==> config.mk <==
export PLATFORM = ihp-sg13g2
export DESIGN_NAME = seven_segment_scan_driver
export DESIGN_NICKNAME = d
export VERILOG_FILES = /design/src/rtl/seven_seg_pkg.sv /design/src/rtl/hex_to_seg.sv /design/src/rtl/seven_segment_scan_driver.sv
export SDC_FILE = /design/constraint.sdc
export NUM_CORES = 1
export LEC_CHECK = 0
export BUFFER_PORTS_ARGS = -buffer_cell sg13g2_buf_2
export CAP_MARGIN = 20
export CORE_MARGIN = 20
export CORE_UTILIZATION = 59
export CTS_CLUSTER_SIZE = 7
export DETAILED_ROUTE_END_ITERATION = 12
export HOLD_SLACK_MARGIN = 0.02
export PLACE_DENSITY_LB_ADDON = 0.25
export SLEW_MARGIN = 20
export SYNTH_ARGS = -nofsm -noshare
export SYNTH_HDL_FRONTEND = slang
export SYNTH_SLANG_ARGS = --single-unit
==> constraint.sdc <==
create_clock -name clk -period 1.4 [get_ports clk]
set_clock_uncertainty 0.05 [all_clocks]
set_input_delay 0.14 -clock clk [delete_from_list [all_inputs] [get_ports clk]]
set_output_delay 0.14 -clock clk [all_outputs]
set_load 0.05 [all_outputs]
==> src/rtl/seven_seg_pkg.sv <==
// Shared types and constants for the seven-segment scan driver.
// Segment patterns are active-low {G,F,E,D,C,B,A}.
package seven_seg_pkg;

    localparam int unsigned NUM_DIGITS = 8;
    localparam int unsigned SEL_W      = 3;

    typedef struct packed {
        logic       dp;
        logic [3:0] val;
    } digit_t;

    typedef enum logic {
        PhBlank,
        PhDrive
    } phase_e;

    localparam logic [6:0] SEG_TABLE [0:15] = '{
        7'h40, 7'h79, 7'h24, 7'h30, 7'h19, 7'h12, 7'h02, 7'h78,
        7'h00, 7'h10, 7'h08, 7'h03, 7'h46, 7'h21, 7'h06, 7'h0E
    };

endpackage

==> src/rtl/hex_to_seg.sv <==
// Combinational hex digit to active-low seven-segment pattern lookup.
module hex_to_seg
    import seven_seg_pkg::*;
(
    input  logic [3:0] val_i,
    output logic [6:0] seg_o
);

    assign seg_o = SEG_TABLE[val_i];

endmodule

==> src/rtl/seven_segment_scan_driver.sv <==
// Time-multiplexed 8-digit seven-segment scan driver with a writable digit file,
// a blanking window at the start of every slot, and registered active-low outputs.
module seven_segment_scan_driver
    import seven_seg_pkg::*;
#(
    parameter int unsigned REFRESH_DIV  = 100000,
    parameter int unsigned BLANK_CYCLES = 4
) (
    input  logic                  clk,
    input  logic                  rst_n,
    input  logic                  wr_en,
    input  logic [SEL_W-1:0]      wr_addr,
    input  logic [3:0]            wr_data,
    input  logic                  wr_dp,
    input  logic [NUM_DIGITS-1:0] digit_en,
    output logic [SEL_W-1:0]      sel,
    output logic [NUM_DIGITS-1:0] an,
    output logic [6:0]            seg,
    output logic                  dp
);

    localparam int unsigned CntW = (REFRESH_DIV > 1) ? $clog2(REFRESH_DIV) : 1;

    logic [CntW-1:0]       cnt_q, cnt_d;
    logic [SEL_W-1:0]      scan_sel_q, scan_sel_d;
    digit_t                digits_q [NUM_DIGITS];
    digit_t                digits_d [NUM_DIGITS];
    phase_e                phase;
    logic                  slot_end;
    logic [6:0]            cur_seg;
    logic [NUM_DIGITS-1:0] an_d;
    logic [6:0]            seg_d;
    logic                  dp_d;

    hex_to_seg u_hex_to_seg (
        .val_i (digits_q[scan_sel_q].val),
        .seg_o (cur_seg)
    );

    always_comb begin
        slot_end   = (cnt_q == CntW'(REFRESH_DIV - 1));
        phase      = (cnt_q < CntW'(BLANK_CYCLES)) ? PhBlank : PhDrive;
        cnt_d      = slot_end ? '0 : cnt_q + CntW'(1);
        scan_sel_d = slot_end ? scan_sel_q + SEL_W'(1) : scan_sel_q;
    end

    always_comb begin
        digits_d = digits_q;
        if (wr_en) begin
            digits_d[wr_addr] = '{dp: wr_dp, val: wr_data};
        end
    end

    // Outputs are computed from pre-edge state, so they trail the scan by one cycle.
    always_comb begin
        an_d  = '1;
        seg_d = 7'h7F;
        dp_d  = 1'b1;
        if (phase == PhDrive && digit_en[scan_sel_q]) begin
            an_d  = ~(NUM_DIGITS'(1) << scan_sel_q);
            seg_d = cur_seg;
            dp_d  = ~digits_q[scan_sel_q].dp;
        end
    end

    always_ff @(posedge clk) begin
        if (!rst_n) begin
            cnt_q      <= '0;
            scan_sel_q <= '0;
            for (int i = 0; i < NUM_DIGITS; i++) begin
                digits_q[i] <= '0;
            end
            sel        <= '0;
            an         <= '1;
            seg        <= 7'h7F;
            dp         <= 1'b1;
        end else begin
            cnt_q      <= cnt_d;
            scan_sel_q <= scan_sel_d;
            digits_q   <= digits_d;
            sel        <= scan_sel_q;
            an         <= an_d;
            seg        <= seg_d;
            dp         <= dp_d;
        end
    end

endmodule

==> ihp-sg13g2_excerpts/config.mk <==
# From ihp-sg13g2/config.mk (excerpt)
# A value set with ?= is a default, which the design's own settings replace.
export DONT_USE_CELLS += \
sg13g2_lgcp_1 \
sg13g2_sighold \
sg13g2_slgcp_1 \
sg13g2_dfrbp_2
export MIN_ROUTING_LAYER    ?= Metal2
export MAX_ROUTING_LAYER    ?= Metal5
==> ihp-sg13g2_excerpts/tech.lef <==
# From ihp-sg13g2/lef/sg13g2_tech.lef (excerpt)
LAYER Metal1
  TYPE ROUTING ;
  DIRECTION HORIZONTAL ;
  PITCH 0.42 ;
  WIDTH 0.16 ;
END Metal1
LAYER Metal2
  TYPE ROUTING ;
  DIRECTION VERTICAL ;
  PITCH 0.48 ;
  WIDTH 0.20 ;
END Metal2
LAYER Metal3
  TYPE ROUTING ;
  DIRECTION HORIZONTAL ;
  PITCH 0.42 ;
  WIDTH 0.20 ;
END Metal3
LAYER Metal4
  TYPE ROUTING ;
  DIRECTION VERTICAL ;
  PITCH 0.48 ;
  WIDTH 0.20 ;
END Metal4
LAYER Metal5
  TYPE ROUTING ;
  DIRECTION HORIZONTAL ;
  PITCH 0.42 ;
  WIDTH 0.20 ;
END Metal5
# From ihp-sg13g2/lef/sg13g2_stdcell.lef (excerpt)
SITE CoreSite
  CLASS CORE ;
  SIZE 0.48 BY 3.78 ;
END CoreSite
==> ihp-sg13g2_excerpts/setRC.tcl <==
# From ihp-sg13g2/setRC.tcl (excerpt)
# Resistance in kohm and capacitance in pF, per um of wire. Final timing uses extracted values instead.
set_layer_rc -layer Metal2 -resistance 2.53519E-03 -capacitance 1.69121E-04
set_layer_rc -layer Metal3 -resistance 1.54329E-03 -capacitance 1.82832E-04
set_layer_rc -layer Metal4 -resistance 6.31424E-04 -capacitance 1.66454E-04
set_layer_rc -layer Metal5 -resistance 6.84051E-04 -capacitance 8.57431E-05
set_wire_rc -signal -resistance 2.07259E-03 -capacitance 1.73072E-04
set_wire_rc -clock -resistance 2.48603E-03 -capacitance 1.44812E-04
==> ihp-sg13g2_excerpts/cells.lib <==
/* Excerpt of the cell library that the flow read, with its values unchanged. It holds, for a
   selection of cell families, the type with the most total area after synthesis of the first run.
   It also covers part of the worst setup path after synthesis of the first run. Delay tables are
   given for some arcs of that path, cut to the rows and columns near its slews and loads. Where
   several tables fit an arc's edges, the slowest sets its delay; tables that set no delay on this
   path are left out. Other cells, attributes and tables are omitted. */
/* ihp-sg13g2/lib/sg13g2_stdcell_typ_1p20V_25C.lib */
library (sg13g2_stdcell_typ_1p20V_25C) {
  delay_model : table_lookup;
  capacitive_load_unit (1,pf);
  leakage_power_unit : "1pW";
  time_unit : "1ns";
  voltage_unit : "1V";
  nom_temperature : 25;
  nom_voltage : 1.2;
  operating_conditions (sg13g2_stdcell_typ_1p20V_25C) {
    process : 1;
    temperature : 25;
    voltage : 1.2;
  }
  lu_table_template (TIMING_DELAY_7x7ds1) {
    variable_1 : input_net_transition;
    variable_2 : total_output_net_capacitance;
  }
  cell (sg13g2_a221oi_1) {
    area : 14.5152;
    pin (Y) {
      direction : "output";
      function : "!((A1*A2)+(B1*B2)+C1)";
      max_capacitance : 0.3;
      timing () {
        related_pin : "A1";
        timing_sense : negative_unate;
        timing_type : combinational;
        when : "(A2 * B1 * !B2 * !C1)";
        cell_rise (TIMING_DELAY_7x7ds1) {
          index_1 ("0.0186, 0.0966");
          index_2 ("0.001, 0.0234");
          values ( \
            "0.10679, 0.30735", \
            "0.135137, 0.3378" \
          );
        }
      }
    }
    pin (A1) {
      direction : "input";
      capacitance : 0.00296655;
    }
    pin (A2) {
      direction : "input";
      capacitance : 0.00300247;
    }
    pin (B1) {
      direction : "input";
      capacitance : 0.00292453;
    }
    pin (B2) {
      direction : "input";
      capacitance : 0.00302059;
    }
    pin (C1) {
      direction : "input";
      capacitance : 0.0028559;
    }
  }
  cell (sg13g2_and2_1) {
    area : 9.072;
    cell_leakage_power : 137.61;
    pin (X) {
      direction : "output";
      function : "(A*B)";
      max_capacitance : 0.3;
    }
    pin (A) {
      direction : "input";
      capacitance : 0.00254256;
    }
    pin (B) {
      direction : "input";
      capacitance : 0.00253612;
    }
  }
  cell (sg13g2_buf_4) {
    area : 14.5152;
    pin (X) {
      direction : "output";
      function : "A";
      max_capacitance : 1.2;
      timing () {
        related_pin : "A";
        timing_sense : positive_unate;
        timing_type : combinational;
        cell_fall (TIMING_DELAY_7x7ds1) {
          index_1 ("0.0186, 0.0966");
          index_2 ("0.001, 0.0936, 0.156");
          values ( \
            "0.0624446, 0.126646, 0.162059", \
            "0.0998451, 0.165055, 0.200625" \
          );
        }
      }
    }
    pin (A) {
      direction : "input";
      capacitance : 0.00370215;
    }
  }
  cell (sg13g2_dfrbpq_1) {
    area : 48.9888;
    cell_leakage_power : 510.516;
    pin (Q) {
      direction : "output";
      function : "IQ";
      max_capacitance : 0.3;
      timing () {
        related_pin : "CLK";
        timing_sense : non_unate;
        timing_type : rising_edge;
        cell_rise (TIMING_DELAY_7x7ds1) {
          index_1 ("0.0186, 0.0966");
          index_2 ("0.001, 0.0234");
          values ( \
            "0.156312, 0.221556", \
            "0.193883, 0.259702" \
          );
        }
      }
    }
    pin (CLK) {
      direction : "input";
      capacitance : 0.00276968;
    }
    pin (D) {
      direction : "input";
      capacitance : 0.00141962;
    }
    pin (RESET_B) {
      direction : "input";
      capacitance : 0.00508666;
    }
    ff (IQ,IQN) {
      clear : "RESET_B'";
      clocked_on : "CLK";
      next_state : "D";
    }
  }
  cell (sg13g2_mux2_1) {
    area : 18.144;
    cell_leakage_power : 246.339;
    pin (X) {
      direction : "output";
      function : "(!S*A0)+(S*A1)";
      max_capacitance : 0.3;
      timing () {
        related_pin : "S";
        timing_sense : negative_unate;
        timing_type : combinational;
        when : "(A0 * !A1)";
        cell_fall (TIMING_DELAY_7x7ds1) {
          index_1 ("0.0186, 0.0966, 0.174");
          index_2 ("0.001, 0.0234");
          values ( \
            "0.138607, 0.204684", \
            "0.171992, 0.237997", \
            "0.193266, 0.259153" \
          );
        }
      }
    }
    pin (A0) {
      direction : "input";
      capacitance : 0.00278055;
    }
    pin (A1) {
      direction : "input";
      capacitance : 0.00288461;
    }
    pin (S) {
      direction : "input";
      capacitance : 0.00505031;
    }
  }
  cell (sg13g2_mux4_1) {
    area : 38.1024;
    pin (X) {
      direction : "output";
      function : "(A0*(!S0*!S1))+(A1*(S0*!S1))+(A2*(!S0*S1))+(A3*(S0*S1))";
      max_capacitance : 0.3;
      timing () {
        related_pin : "A3";
        timing_sense : positive_unate;
        timing_type : combinational;
        cell_rise (TIMING_DELAY_7x7ds1) {
          index_1 ("0.0186, 0.0966, 0.174");
          index_2 ("0.001, 0.0234, 0.039");
          values ( \
            "0.138426, 0.21883, 0.26393", \
            "0.174003, 0.254582, 0.299593", \
            "0.202644, 0.284116, 0.329362" \
          );
        }
      }
    }
    pin (A0) {
      direction : "input";
      capacitance : 0.0027824;
    }
    pin (A1) {
      direction : "input";
      capacitance : 0.00275974;
    }
    pin (A2) {
      direction : "input";
      capacitance : 0.00278105;
    }
    pin (A3) {
      direction : "input";
      capacitance : 0.00284281;
    }
    pin (S0) {
      direction : "input";
      capacitance : 0.00824878;
    }
    pin (S1) {
      direction : "input";
      capacitance : 0.00501805;
    }
  }
  cell (sg13g2_nor2_1) {
    area : 7.2576;
    cell_leakage_power : 82.9235;
    pin (Y) {
      direction : "output";
      function : "!(A+B)";
      max_capacitance : 0.3;
    }
    pin (A) {
      direction : "input";
      capacitance : 0.00304068;
    }
    pin (B) {
      direction : "input";
      capacitance : 0.00291906;
    }
  }
  cell (sg13g2_or2_1) {
    area : 9.072;
    pin (X) {
      direction : "output";
      function : "(A+B)";
      max_capacitance : 0.3;
      timing () {
        related_pin : "B";
        timing_sense : positive_unate;
        timing_type : combinational;
        cell_rise (TIMING_DELAY_7x7ds1) {
          index_1 ("0.0186, 0.0966, 0.174");
          index_2 ("0.001, 0.0234, 0.039");
          values ( \
            "0.0521907, 0.117816, 0.161141", \
            "0.0863646, 0.152687, 0.196159", \
            "0.107793, 0.174958, 0.218268" \
          );
        }
        cell_fall (TIMING_DELAY_7x7ds1) {
          index_1 ("0.0186, 0.0966, 0.174");
          index_2 ("0.001, 0.0234");
          values ( \
            "0.0860163, 0.150795", \
            "0.117977, 0.183621", \
            "0.140645, 0.207804" \
          );
        }
      }
    }
    pin (A) {
      direction : "input";
      capacitance : 0.00246875;
    }
    pin (B) {
      direction : "input";
      capacitance : 0.00229712;
    }
  }
}
* After elaboration in Yosys (flattened, before gate mapping) *
Memory sizes are Yosys's and may differ from the RTL's. A register that Yosys moved wholly into a read port is not among the register bits.
Index checks and enable logic that the tools add are counted.
W data, S select, Z words.

word-level totals
  memories kept = 1
  ROM bits = 112
  output and inout port bits = 19
  input bits = 19
  logic and storage cells = 51
  register bits = 72

memories
  memory            words  width  rd ports  clocked after memory_dff  wr ports  line             text
  (name not given)  16     7      1         1                         0         hex_to_seg.sv:9  assign seg_o = SEG_TABLE[val_i];

operators by class
  multiplexer cells = 9
  shift operators = 1
  $lt $le $gt $ge = 5
  reductions and logical operators = 5
  add/subtract/negate cells = 2
  equal/unequal tests = 1
  bitwise gates (word level) = 6

operators by type and width
  kind                     number
  $bwmux W40               1
  $add A17 B1 Y17 const B  1
  $eq A17 B17 Y1 const B   1
  $lt A17 B3 Y1 const B    1
  $bmux W5 S3              1
  $demux W5 S3             1
  $mux W5                  3
  $ge A4 B4 Y1 const B     2
  $not A3 Y4               2
  $not A8 Y8               1
  $shl A1 B3 Y8 const A    1
  $not A4 Y5               1
  $lt A3 B4 Y1 const B     1
  $lt A4 B1 Y1 const B     1
  $add A3 B1 Y3 const B    1
  $bmux W1 S3              1
  $logic_and A1 B1 Y1      2
  $mux W1                  2
  $not A1 Y1               2
  $reduce_and A2 Y1        1
  $reduce_or A2 Y1         1
  $logic_not A1 Y1         1

* Logic depth before layout (Yosys ltp) *
Gate-level depths: netlist of the first run.

  word-level depth = 6
  depth in mapped cells = 9
  depth with buffers taken out = 6

* By module *
Synthesis of the first run repeated with hierarchy kept, for this count alone.

second synthesis, totals
  cells, all modules = 377
  area, all modules = 7,317.4 um^2

modules (own cells, without submodules)
  module                     instances  cells each  seq. area each (um^2)  area each (um^2)
  seven_segment_scan_driver  1          340         3,870.1                6,929.2
  hex_to_seg                 1          37          0.0                    388.2

* Worst setup path after synthesis of the first run *
No wires, ideal clock.

  path type = reg-to-reg
  from = reg scan_sel_q[0]
  to = reg seg[3]
  setup time = 0.116 ns
  cell stages (with the launch flop) = 9
  data required time = 1.234 ns
  period minus slack after synthesis = 1.312 ns
  arrival = 1.146 ns
  setup slack = 0.088 ns
  buffers on the path = 2
  cell sequence = dfrbpq_1 buf_16 mux2_1 mux2_1 or2_1 buf_4 a221oi_1 mux4_1 or2_1

on the way
  cells in the longest elaborated chain, start to end = 5
  elaborated cells on any way between the ends = 10
  classes of those cells = mux (5); bitwise (2); reduce/logical (3)

ends and longest elaborated chain
  element                                                              line                                                              text
  start, declared                                                      seven_segment_scan_driver.sv:25                                   logic [SEL_W-1:0] scan_sel_q, scan_sel_d;
  start signal, assigned                                               seven_segment_scan_driver.sv:79                                   scan_sel_q <= scan_sel_d;
  $bmux W1 S3 / $not A3 Y4 (equally long branches)                     seven_segment_scan_driver.sv:59, seven_segment_scan_driver.sv:36
  $mux W1 (implied by the code) / $bmux W5 S3 (equally long branches)  seven_segment_scan_driver.sv:59, seven_segment_scan_driver.sv:36
  $logic_and A1 B1 Y1 / $mux W5 (equally long branches)                --
  $reduce_and A2 Y1 (no line) / $mux W5 (equally long branches)        --
  $logic_not A1 Y1 (no line) / $not A4 Y5 (equally long branches)      --
  end, declared                                                        seven_segment_scan_driver.sv:18                                   output logic [6:0] seg,

Several ways; a longest one is shown, not always the timed one. The select of a mux whose other input is x is not followed.
A chain may end at the register's enable or synchronous reset.

* Worst setup path in the final report of the first run *
  from = reg scan_sel_q[1]
  to = reg seg[3]

Same word-level chain as after synthesis.

* Use of the excerpt's cells after synthesis of the first run *
cells by type
  library cell      number  total area (um^2)
  dfrbpq_1          79      3,870.1
  mux2_1            52      943.5
  and2_1            53      480.8
  mux4_1            6       228.6
  nor2_1            27      196.0
  a221oi_1          4       58.1
  buf_4             4       58.1
  or2_1             6       54.4
  other types (27)  167     1,700.1
  all cells         398     7,589.6

* Slew, load and delay along the worst setup path after synthesis of the first run *
No wires, ideal clock.

launch
  path type = reg-to-reg
  launch clock arrival = 0.0000 ns

arcs
  library cell  pins      edges         input slew (ns)  load capacitance (pF)  arc delay (ns)  output arrival (ns)
  dfrbpq_1      CLK -> Q  rise -> rise  0.0000           0.0173                 0.1948          0.1948
  buf_16        A -> X    rise -> rise  0.0798           0.0344                 0.0922          0.2871
  mux2_1        S -> X    rise -> fall  0.0253           0.0027                 0.1466          0.4337
  mux2_1        A0 -> X   fall -> fall  0.0347           0.0054                 0.1184          0.5520
  or2_1         B -> X    fall -> fall  0.0421           0.0036                 0.1030          0.6551
  buf_4         A -> X    fall -> fall  0.0300           0.0166                 0.0787          0.7338
  a221oi_1      A1 -> Y   fall -> rise  0.0281           0.0060                 0.1549          0.8887
  mux4_1        A3 -> X   rise -> rise  0.1462           0.0024                 0.1973          1.0859
  or2_1         B -> X    rise -> rise  0.0337           0.0014                 0.0600          1.1460

at the end point
  arrival = 1.1460 ns
  data required time = 1.2344 ns
  setup slack = 0.0884 ns

==> results of run 1 <==
==> power breakdown <==
group	total [mW]	switching (mW)	internal [mW]
Sequential	3.04	0.0140	3.03
Clock	1.42	0.561	0.862
Combinational	0.204	0.111	0.0931
Total	4.67	0.686	3.99
==> sequential cells by signal, summed over array words and instances, names as in the netlist <==
| register | count |
|---|---|
| digits_q | 40 |
| cnt_q | 17 |
| an | 8 |
| seg | 7 |
| scan_sel_q | 3 |
| sel | 3 |
| dp | 1 |
==> worst min-delay path, delay by kind of cell <==
kind                   cells  cell delay (ps)
AND/OR/NAND/NOR            1               80
buffers and inverters      2              200
==> cells by family after synthesis <==
logic type	Yosys count	synth area share, %
DFF	79	51.0
and+or+nand+nor	168	20.2
buffers and inverters	44	5.71
xor gates and xnor gates	19	3.63
muxes	58	15.4
other	1	0.0956
AOI/OAI and AO/OA	29	3.92
==> cell type report <==
| type | count | area (µm²) | share of cell area [%] |
|---|---|---|---|
| tie | 79 | 573 | 6.28 |
| sequential | 79 | 3870 | 42.4 |
| multi-input combinational | 274 | 3310 | 36.2 |
| clock inverter | 1 | 5.44 | 0.0596 |
| inverter | 9 | 50.8 | 0.556 |
| clock buffer | 17 | 392 | 4.29 |
| timing repair buffer | 94 | 929 | 10.2 |
==> repair_timing <==
| item | CTS | global route |
|---|---|---|
| setup buffers | 1 | 7 |
| pin swaps | 1 | 6 |
| resized for setup | 0 | 17 |
| hold endpoints to repair | 8 | 0 |
| setup endpoints to repair | 2 | 16 |
| hold buffers | 8 | 0 |
==> routing by layer <==
| layer | up-vias | part of all wire (%) |
|---|---|---|
| Metal1 | 1647 | - |
| Metal5 | - | 0 |
| Metal2 | 1364 | 54 |
| Metal3 | 68 | 43 |
| Metal4 | 0 | 3.1 |
==> stage by stage <==
step                hold slack (ps)  instances  setup TNS, ps  instance area (µm²)  power [mW]
finish                         69.0        553              0                 9130        4.67
global route                   51.1        553          -20.0                 9130        4.80
CTS                            57.3        546              0                 9000        4.69
detailed placement              247        519          -16.8                 8460        3.25
global placement                245        519              0                 8460        3.25
floorplan                       171        476              0                 8160        3.20
==> final timing paths <==
path	start	end	slack [ps]
max	scan_sel_q[1]	seg[3]	50
min	rst_n	digits_q[12]	70
max reg2reg	scan_sel_q[1]	seg[3]	50
min reg2reg	cnt_q[0]	cnt_q[0]	270
==> layout by cell type (no fill, tap or decap), types with 11 or more instances in the layout <==
cell type  count
mux2_1        52
nor2_1        27
nand2_1       21
buf_8         21
nand3_1       15
and2_1        53
tiehi         79
buf_2         43
xnor2_1       11
buf_1         36
dfrbpq_1      77
==> results.toml, run 1 <==
[worst_setup_path]
crit_required_ps = 1560
crit_type = "register to register"
cp_common_cell = "a221oi_1"
cpMaxStageDelayCell = "dfrbpq_2"
worstSetupStartpointType = "register"
cp_max_fo = 5
cp.arrival_ps = 1510
cp_slowest_stage_delay_ps = 220
path_depth = 8
critPathTopFamily = "compound AO/OA/AOI/OAI gates"
critical_path.cell_chain = "buf_8 > inv_2 > nor3_1 > a221oi_1 > buf_2 > a221oi_1 > mux4_1 > or2_1"
crit_buf_inv = 3
rr_worst_depth = 8
endpoint_kind = "register"

[drt]
drc_errors = 0
wl_per_cell_um = 23.4
vias = 3079
drt_pass1_iterations = 4
drt-initial-drc-count = 216
avgViaCountPerCell = 5.57
routed_wl_mm = 12.9
metal3_length_mm = 5.54
wl_metal2_mm = 7.00
dr_wl_metal4_um = 407
final_antenna_net_count = 0

[floorplanning]
die_w_um = 153
core_um2 = 12400
rows = 29
fp.dieH_um = 153
io_pins = 38
dieArea_um2 = 23500
start_util_pct = 61.4
tapCellCount = 0

[grt]
gr-usage-metal4_pct = 0.214
globalRoutemetal3Util_pct = 11.7
grt_max_degree = 17
top_usage_layer = "Metal2"
metal2_usage_pct = 19.8
antenna_found_initial = 0
grt_pass1_wl_mm = 20.5
globalRouteOverflowTotal = 0
grt_pass1_vias = 3233
grt_usage_pct = 7.68

[synthesis]
synth_warnings = 1
postSynthAreaPerCell_um2 = 19.1
netlist_area_um2 = 7590
yosysMostFrequentCell = "dfrbpq_1"
synth_commonest_cells = "dfrbpq_1 (79), and2_1 (53), mux2_1 (52)"
seq_area_frac_synth_pct = 51.0
synthTopCellsByArea = "dfrbpq_1 (51%), mux2_1 (12%), and2_1 (6.3%), mux4_1 (3.0%), nor2_1 (2.6%)"
ys_seq_elements = 79
yosys.area.top_type = "dfrbpq_1"
ys_types = 35
synth_top_area_share_pct = 51.0
ys.flop_type = "dfrbpq_1"
syn-instance-count = 398

[final_layout]
final.fill_count = 536
drive_gt1_share_pct = 14.5
area_growth_pct = 20.3
finalNetCount = 573
antennaDiodeCount = 0
utilization_pct = 73.9

[power_and_ir_drop]
powerDensity_nw_per_um2 = 512
vdd_ir_drop_max_v = 0.00554
leakage_nw = 259

[timing]
max_freq_ghz = 0.743
hold_viol = 0
fanout_violations = 1
slew_violations = 0
slew_headroom_pct = 89.3
setup_viol = 0
period_needed_ps = 1350
finalWorstSetupSlack_ps = 53.4
fin_crit_sh_pct = 96.2
worst_pin_slew_ps = 268

[clocking]
htreeDepth = 4
cts_tree = "built"
numCtsBuffers = 17
insertion_delay_ps = 330
cts_buffer_depth = 2
root_buffer = "buf_4"
clk_pin_slew_ps = 30
cts.sinks = 79

[status]
status = "finished, violations left"
violations = "fanout limit"

[job]
drv_cap = 0

[placed_design]
dp_slack_ps = -11.3
portBuffers = 37
gp_congestion = 0.542
dp.final_hpwl_mm = 9.66

[min_path]
hold_class = "input pin to register"
hold_path_depth = 3
Note: power is estimated with default switching activity, not from simulation.
==> run 2, diff against run 1 <==
- SETUP_SLACK_MARGIN: not set -> 0.4
==> results.toml, run 2 (synthesis gave the netlist of run 1 again) <==
[worst_setup_path]
endpoint_kind = "register"
crit_required_ps = 1550
cp_slowest_stage_delay_ps = 240
critical_path.cell_chain = "buf_8 > mux4_1 > nor2_2 > buf_1 > nor3_2 > buf_2 > nor3_2 > a21oi_1 > o21ai_1"
cp_common_cell = "nor3_2"
worstReg2RegStart = "scan_sel_q[0]"
worstSetupStartpointType = "register"
crit_buf_inv = 3
critPathTopFamily = "simple AND/OR/NAND/NOR gates"
crit_type = "register to register"
crit_path_start = "scan_sel_q[0]"
cpMaxStageDelayCell = "mux4_1"
cp_max_fo = 6
cp.arrival_ps = 1510

[floorplanning]
core_um2 = 12400
start_util_pct = 61.4
rows = 29
tapCellCount = 0
fp.dieH_um = 153
dieArea_um2 = 23500
die_w_um = 153
io_pins = 38

[grt]
grt_pass1_vias = 3269
grt_pass1_wl_mm = 21.3
antenna_found_initial = 0
globalRouteOverflowTotal = 0
grt_usage_pct = 7.96
grt_max_degree = 17

[status]
violations = "fanout limit"
status = "finished, violations left"

[clocking]
root_buffer = "buf_4"
clk_pin_slew_ps = 30
insertion_delay_ps = 340
numCtsBuffers = 17
cts.sinks = 79
htreeDepth = 4
cts_tree = "built"
cts_buffer_depth = 2

[timing]
finalWorstSetupSlack_ps = 38.5
fanout_violations = 1
hold_viol = 0
slew_headroom_pct = 87.0
slew_violations = 0
rsz0062_at_grt = "yes"
tns_ps = 0
fin_crit_sh_pct = 97.2
period_needed_ps = 1360
worst_pin_slew_ps = 325
setup_viol = 0
max_freq_ghz = 0.735

[drt]
wl_per_cell_um = 23.1
drc_errors = 0
drt_pass1_iterations = 4
vias = 3232
drt-initial-drc-count = 163
avgViaCountPerCell = 5.43
final_antenna_net_count = 0
routed_wl_mm = 13.7

[final_layout]
top_regs = "digits_q (40), cnt_q (17), an (8)"
area_growth_pct = 27.0
largest_reg_flops = 40
fin_area_um2 = 9640
final_common_cell = "tiehi"
finalNetCount = 603
top_register = "digits_q"
drive_gt1_share_pct = 22.9
seqCellArea_um2 = 3890
layout_common_cells = "tiehi (79), dfrbpq_1 (67), buf_1 (65), buf_2 (54), mux2_1 (52)"
fin_cells = 595
multi_input_area_um2 = 3460
final.fill_count = 484
antennaDiodeCount = 0

[placed_design]
gp_congestion = 0.521
dp.final_hpwl_mm = 9.57
place_area_um2 = 8500
dp.cells = 520
portBuffers = 37
dp_slack_ps = 26.4

[power_and_ir_drop]
leakage_nw = 240
fin_total_pwr_mw = 4.82
powerDensity_nw_per_um2 = 500
vdd_ir_drop_max_v = 0.0129

[min_path]
worstHoldStart = "wr_dp"
hold_class = "input pin to register"

[job]
drv_cap = 0
[run 2: tightest hold or removal path: cells and delay by family]
family | cells | cell delay [ps]
buf+inv | 1 | 90
mux | 1 | 120
simple gates | 1 | 70
[run 2: worst paths after layout]
| check | endpoint | slack, ps | cells after the start |
|---|---|---|---|
| setup / recovery | seg[5] | 40 | 9 |
| hold / removal | digits_q[4] | 70 | 3 |
| setup reg to reg | seg[5] | 40 | 9 |
| hold reg to reg | cnt_q[0] | 320 | 2 |
[run 2: final cells by class]
| class | count | share of cell area (%) |
|---|---|---|
| multi-input combinational | 274 | 35.8 |
| tie | 79 | 5.95 |
| timing repair buffer | 124 | 12.3 |
| sequential | 79 | 40.4 |
| clock buffer | 29 | 4.97 |
| inverter | 9 | 0.546 |
| clock inverter | 1 | 0.0565 |
[run 2: stage by stage]
stage               util [%]  hold slack, ps
finish                  78.0            66.7
global route            78.0            47.7
CTS                     76.7            50.5
detailed placement      68.8             245
global placement        68.8             243
floorplan                  -             171
[run 2: layer usage]
metal,vias to the layer above,share of wire (%),routed length (µm),track usage [%]
Metal1,1719,-,-,-
Metal2,1419,56,7640,21.4
Metal3,92,41,5590,11.6
Metal4,2,3.7,502,0.117
Metal5,-,0.022,3,0
[run 2: timing repair]
| action | 4_1_cts | 5_1_grt |
|---|---|---|
| hold buffers | 9 | 0 |
| pin swaps | 27 | 20 |
| setup buffers | 27 | 9 |
| resized for setup | 35 | 23 |
| endpoints found under the setup margin | 34 | 34 |
| hold endpoints to repair | 11 | 0 |
[run 2: power breakdown]
part	internal (mW)	total, mW	switching [mW]
Clock	0.959	1.55	0.592
Combinational	0.105	0.227	0.121
Sequential	3.03	3.04	0.0120
==> run 3, diff against run 2 <==
- ABC_AREA: not set -> 1
- CORE_UTILIZATION: 59 -> 60
- CTS_BUF_LIST: not set -> sg13g2_buf_4
==> results.toml, run 3 <==
[status]
status = "finished, violations left"
violations = "fanout limit, setup timing"

[timing]
hold_viol = 0
setup_viol = 25
slew_headroom_pct = 89.3
period_needed_ps = 1670
fin_crit_sh_pct = 120
rsz0062_at_grt = "yes"
max_freq_ghz = 0.598
worst_pin_slew_ps = 269
fanout_violations = 1
hold_ws_ps = 37.9
finalWorstSetupSlack_ps = -273
slew_violations = 0

[floorplanning]
tapCellCount = 0
dieArea_um2 = 21400
start_util_pct = 62.6
rows = 27
fp.dieH_um = 146
die_w_um = 146
io_pins = 38
core_um2 = 10800

[synthesis]
yosysMostFrequentCell = "dfrbpq_1"
synth_commonest_cells = "dfrbpq_1 (79), inv_1 (72), a21oi_1 (50)"
syn-instance-count = 432
ys.flop_type = "dfrbpq_1"
synth_warnings = 1
yosys.area.top_type = "dfrbpq_1"
postSynthAreaPerCell_um2 = 15.7
seq_area_frac_synth_pct = 57.1
netlist_area_um2 = 6770
synth_top_area_share_pct = 57.1
ys_types = 27
synthTopCellsByArea = "dfrbpq_1 (57%), a21oi_1 (6.7%), o21ai_1 (6.2%), inv_1 (5.8%), nand3_1 (3.9%)"
ys_seq_elements = 79

[final_layout]
antennaDiodeCount = 0
fin_area_um2 = 9360
utilization_pct = 86.5
final_common_cell = "buf_1"
layout_common_cells = "buf_1 (85), tiehi (79), inv_1 (75), dfrbpq_1 (71), buf_2 (62)"
finalNetCount = 689
top_register = "digits_q"
area_growth_pct = 38.2
largest_reg_flops = 40
drive_gt1_share_pct = 25.2
final.fill_count = 340
top_regs = "digits_q (40), cnt_q (17), an (8)"

[grt]
grt_max_degree = 17
grt_usage_pct = 10.2
antenna_found_initial = 0
grt_pass1_wl_mm = 24.9
globalRouteOverflowTotal = 0
grt_pass1_vias = 3809

[placed_design]
place_area_um2 = 7900
gp_congestion = 0.542
portBuffers = 37
dp.final_hpwl_mm = 9.74

[worst_setup_path]
rr_worst_depth = 10
worstReg2RegStart = "scan_sel_q[0]"
critical_path.endpoint = "seg[0]"
ff2ff_setup_slack_ps = -270
crit_required_ps = 1530
worstSetupStartpointType = "register"
reg2reg_to = "seg[0]"
crit_path_start = "scan_sel_q[0]"
cp_max_fo = 7
crit_type = "register to register"
endpoint_kind = "register"
cp.arrival_ps = 1800

[clocking]
insertion_delay_ps = 300
htreeDepth = 4
cts_tree = "built"
clk_pin_slew_ps = 50
root_buffer = "buf_4"
cts_buffer_depth = 2
numCtsBuffers = 17
cts.sinks = 79

[job]
drv_cap = 0

[drt]
drt_pass1_iterations = 4
routed_wl_mm = 20.0
avgViaCountPerCell = 6.31
wl_per_cell_um = 29.2
drt-initial-drc-count = 547
drc_errors = 0
final_antenna_net_count = 0
vias = 4307

[power_and_ir_drop]
clockPowerShare_pct = 24.6
combPwrFrac_pct = 5.7
switching_share_pct = 18.0
leakage_nw = 166
power_frac_seq_pct = 69.7
powerDensity_nw_per_um2 = 469
p_int_mw = 3.60
fin_total_pwr_mw = 4.39
switching_power_mw = 0.790
vdd_ir_drop_max_v = 0.00484

[min_path]
hold_class = "input pin to register"
## run 3: changes by cell type in the layout (fill, tap and decap cells not counted), sizes merged, moves of 8 or more
cell | before | now
mux2 | 52 | 0
and2 | 53 | 1
xor2 | 8 | 0
nand3 | 15 | 29
inv | 10 | 89
o21ai | 10 | 46
a21oi | 11 | 50
nand2 | 23 | 37
xnor2 | 11 | 1
buf | 144 | 176
nor3 | 8 | 23
a22oi | 1 | 15
## run 3: worst min-delay path by stage
stage | slack [ps] | start | endpoint | cells after the start
floorplan | 200 | cnt_q[0] | cnt_q[0] | 1
global placement | 200 | cnt_q[0] | cnt_q[0] | 1
detailed placement | 220 | cnt_q[0] | cnt_q[0] | 1
CTS | 20 | wr_dp | digits_q[4] | 3
global route | 20 | wr_data[2] | digits_q[2] | 3
finish | 40 | wr_data[2] | digits_q[2] | 3
## run 3: layout make-up
cell class,count,area (µm²),share of cell area (%)
repair buffers,163,1530,16.4
clock buffers,17,247,2.64
multi-input cells,256,2570,27.4
clock inverters,15,81.6,0.872
tie cells,79,573,6.12
inverters,74,475,5.08
flip-flops and latches,79,3880,41.5
## run 3: critical path, cell delays in order, from the launching register on
cell      delay [ps]
dfrbpq_2         260
nand2_1          150
inv_1            130
buf_2            150
a22oi_1          140
nand2_1          120
nand2_2          140
nor2_2           140
buf_2            120
nor3_2            40
nand3b_1         110
## run 3: power groups by stage
stage               combinational (mW)  sequential, mW  clock (mW)
finish                           0.251            3.06        1.08
global route                     0.271            3.06        1.18
CTS                              0.200            3.06        1.03
detailed placement               0.174            3.10           0
global placement                 0.167            3.10           0
floorplan                        0.119            3.10           0
## run 3: kinds of logic (layout without fill, tap and decap cells)
family	after synthesis	after routing	share of synthesized area, %
buffers and inverters	96	269	8.47
XOR/XNOR	1	1	0.214
AO/OA/AOI/OAI	115	115	16.1
other	1	79	0.107
AND/OR/NAND/NOR	140	140	17.9
flip-flops	79	79	57.1
## run 3: per-layer routing
metal   routed length (µm)  up-vias  track usage (%)
Metal1                   -     1908                -
Metal2                9670     2019             27.5
Metal3                7720      374             14.1
Metal4                2530        6            0.991
Metal5                  25        -                0
## run 3: stage by stage
stage               std cells  setup TNS [ps]  worst slack, ps
finish                    683           -4110             -273
global route              683           -5070             -269
CTS                       660               0              105
detailed placement        563           -3.98            -3.98
global placement          563               0             99.1
floorplan                 510               0             39.8
## run 3: repair_timing
| action | in CTS | in global routing |
|---|---|---|
| setup buffers | 64 | 20 |
| resized for setup | 55 | 41 |
| hold endpoints to repair | 1 | 3 |
| setup endpoints to repair | 35 | 36 |
| pin swaps | 26 | 28 |
| hold buffers | 1 | 3 |
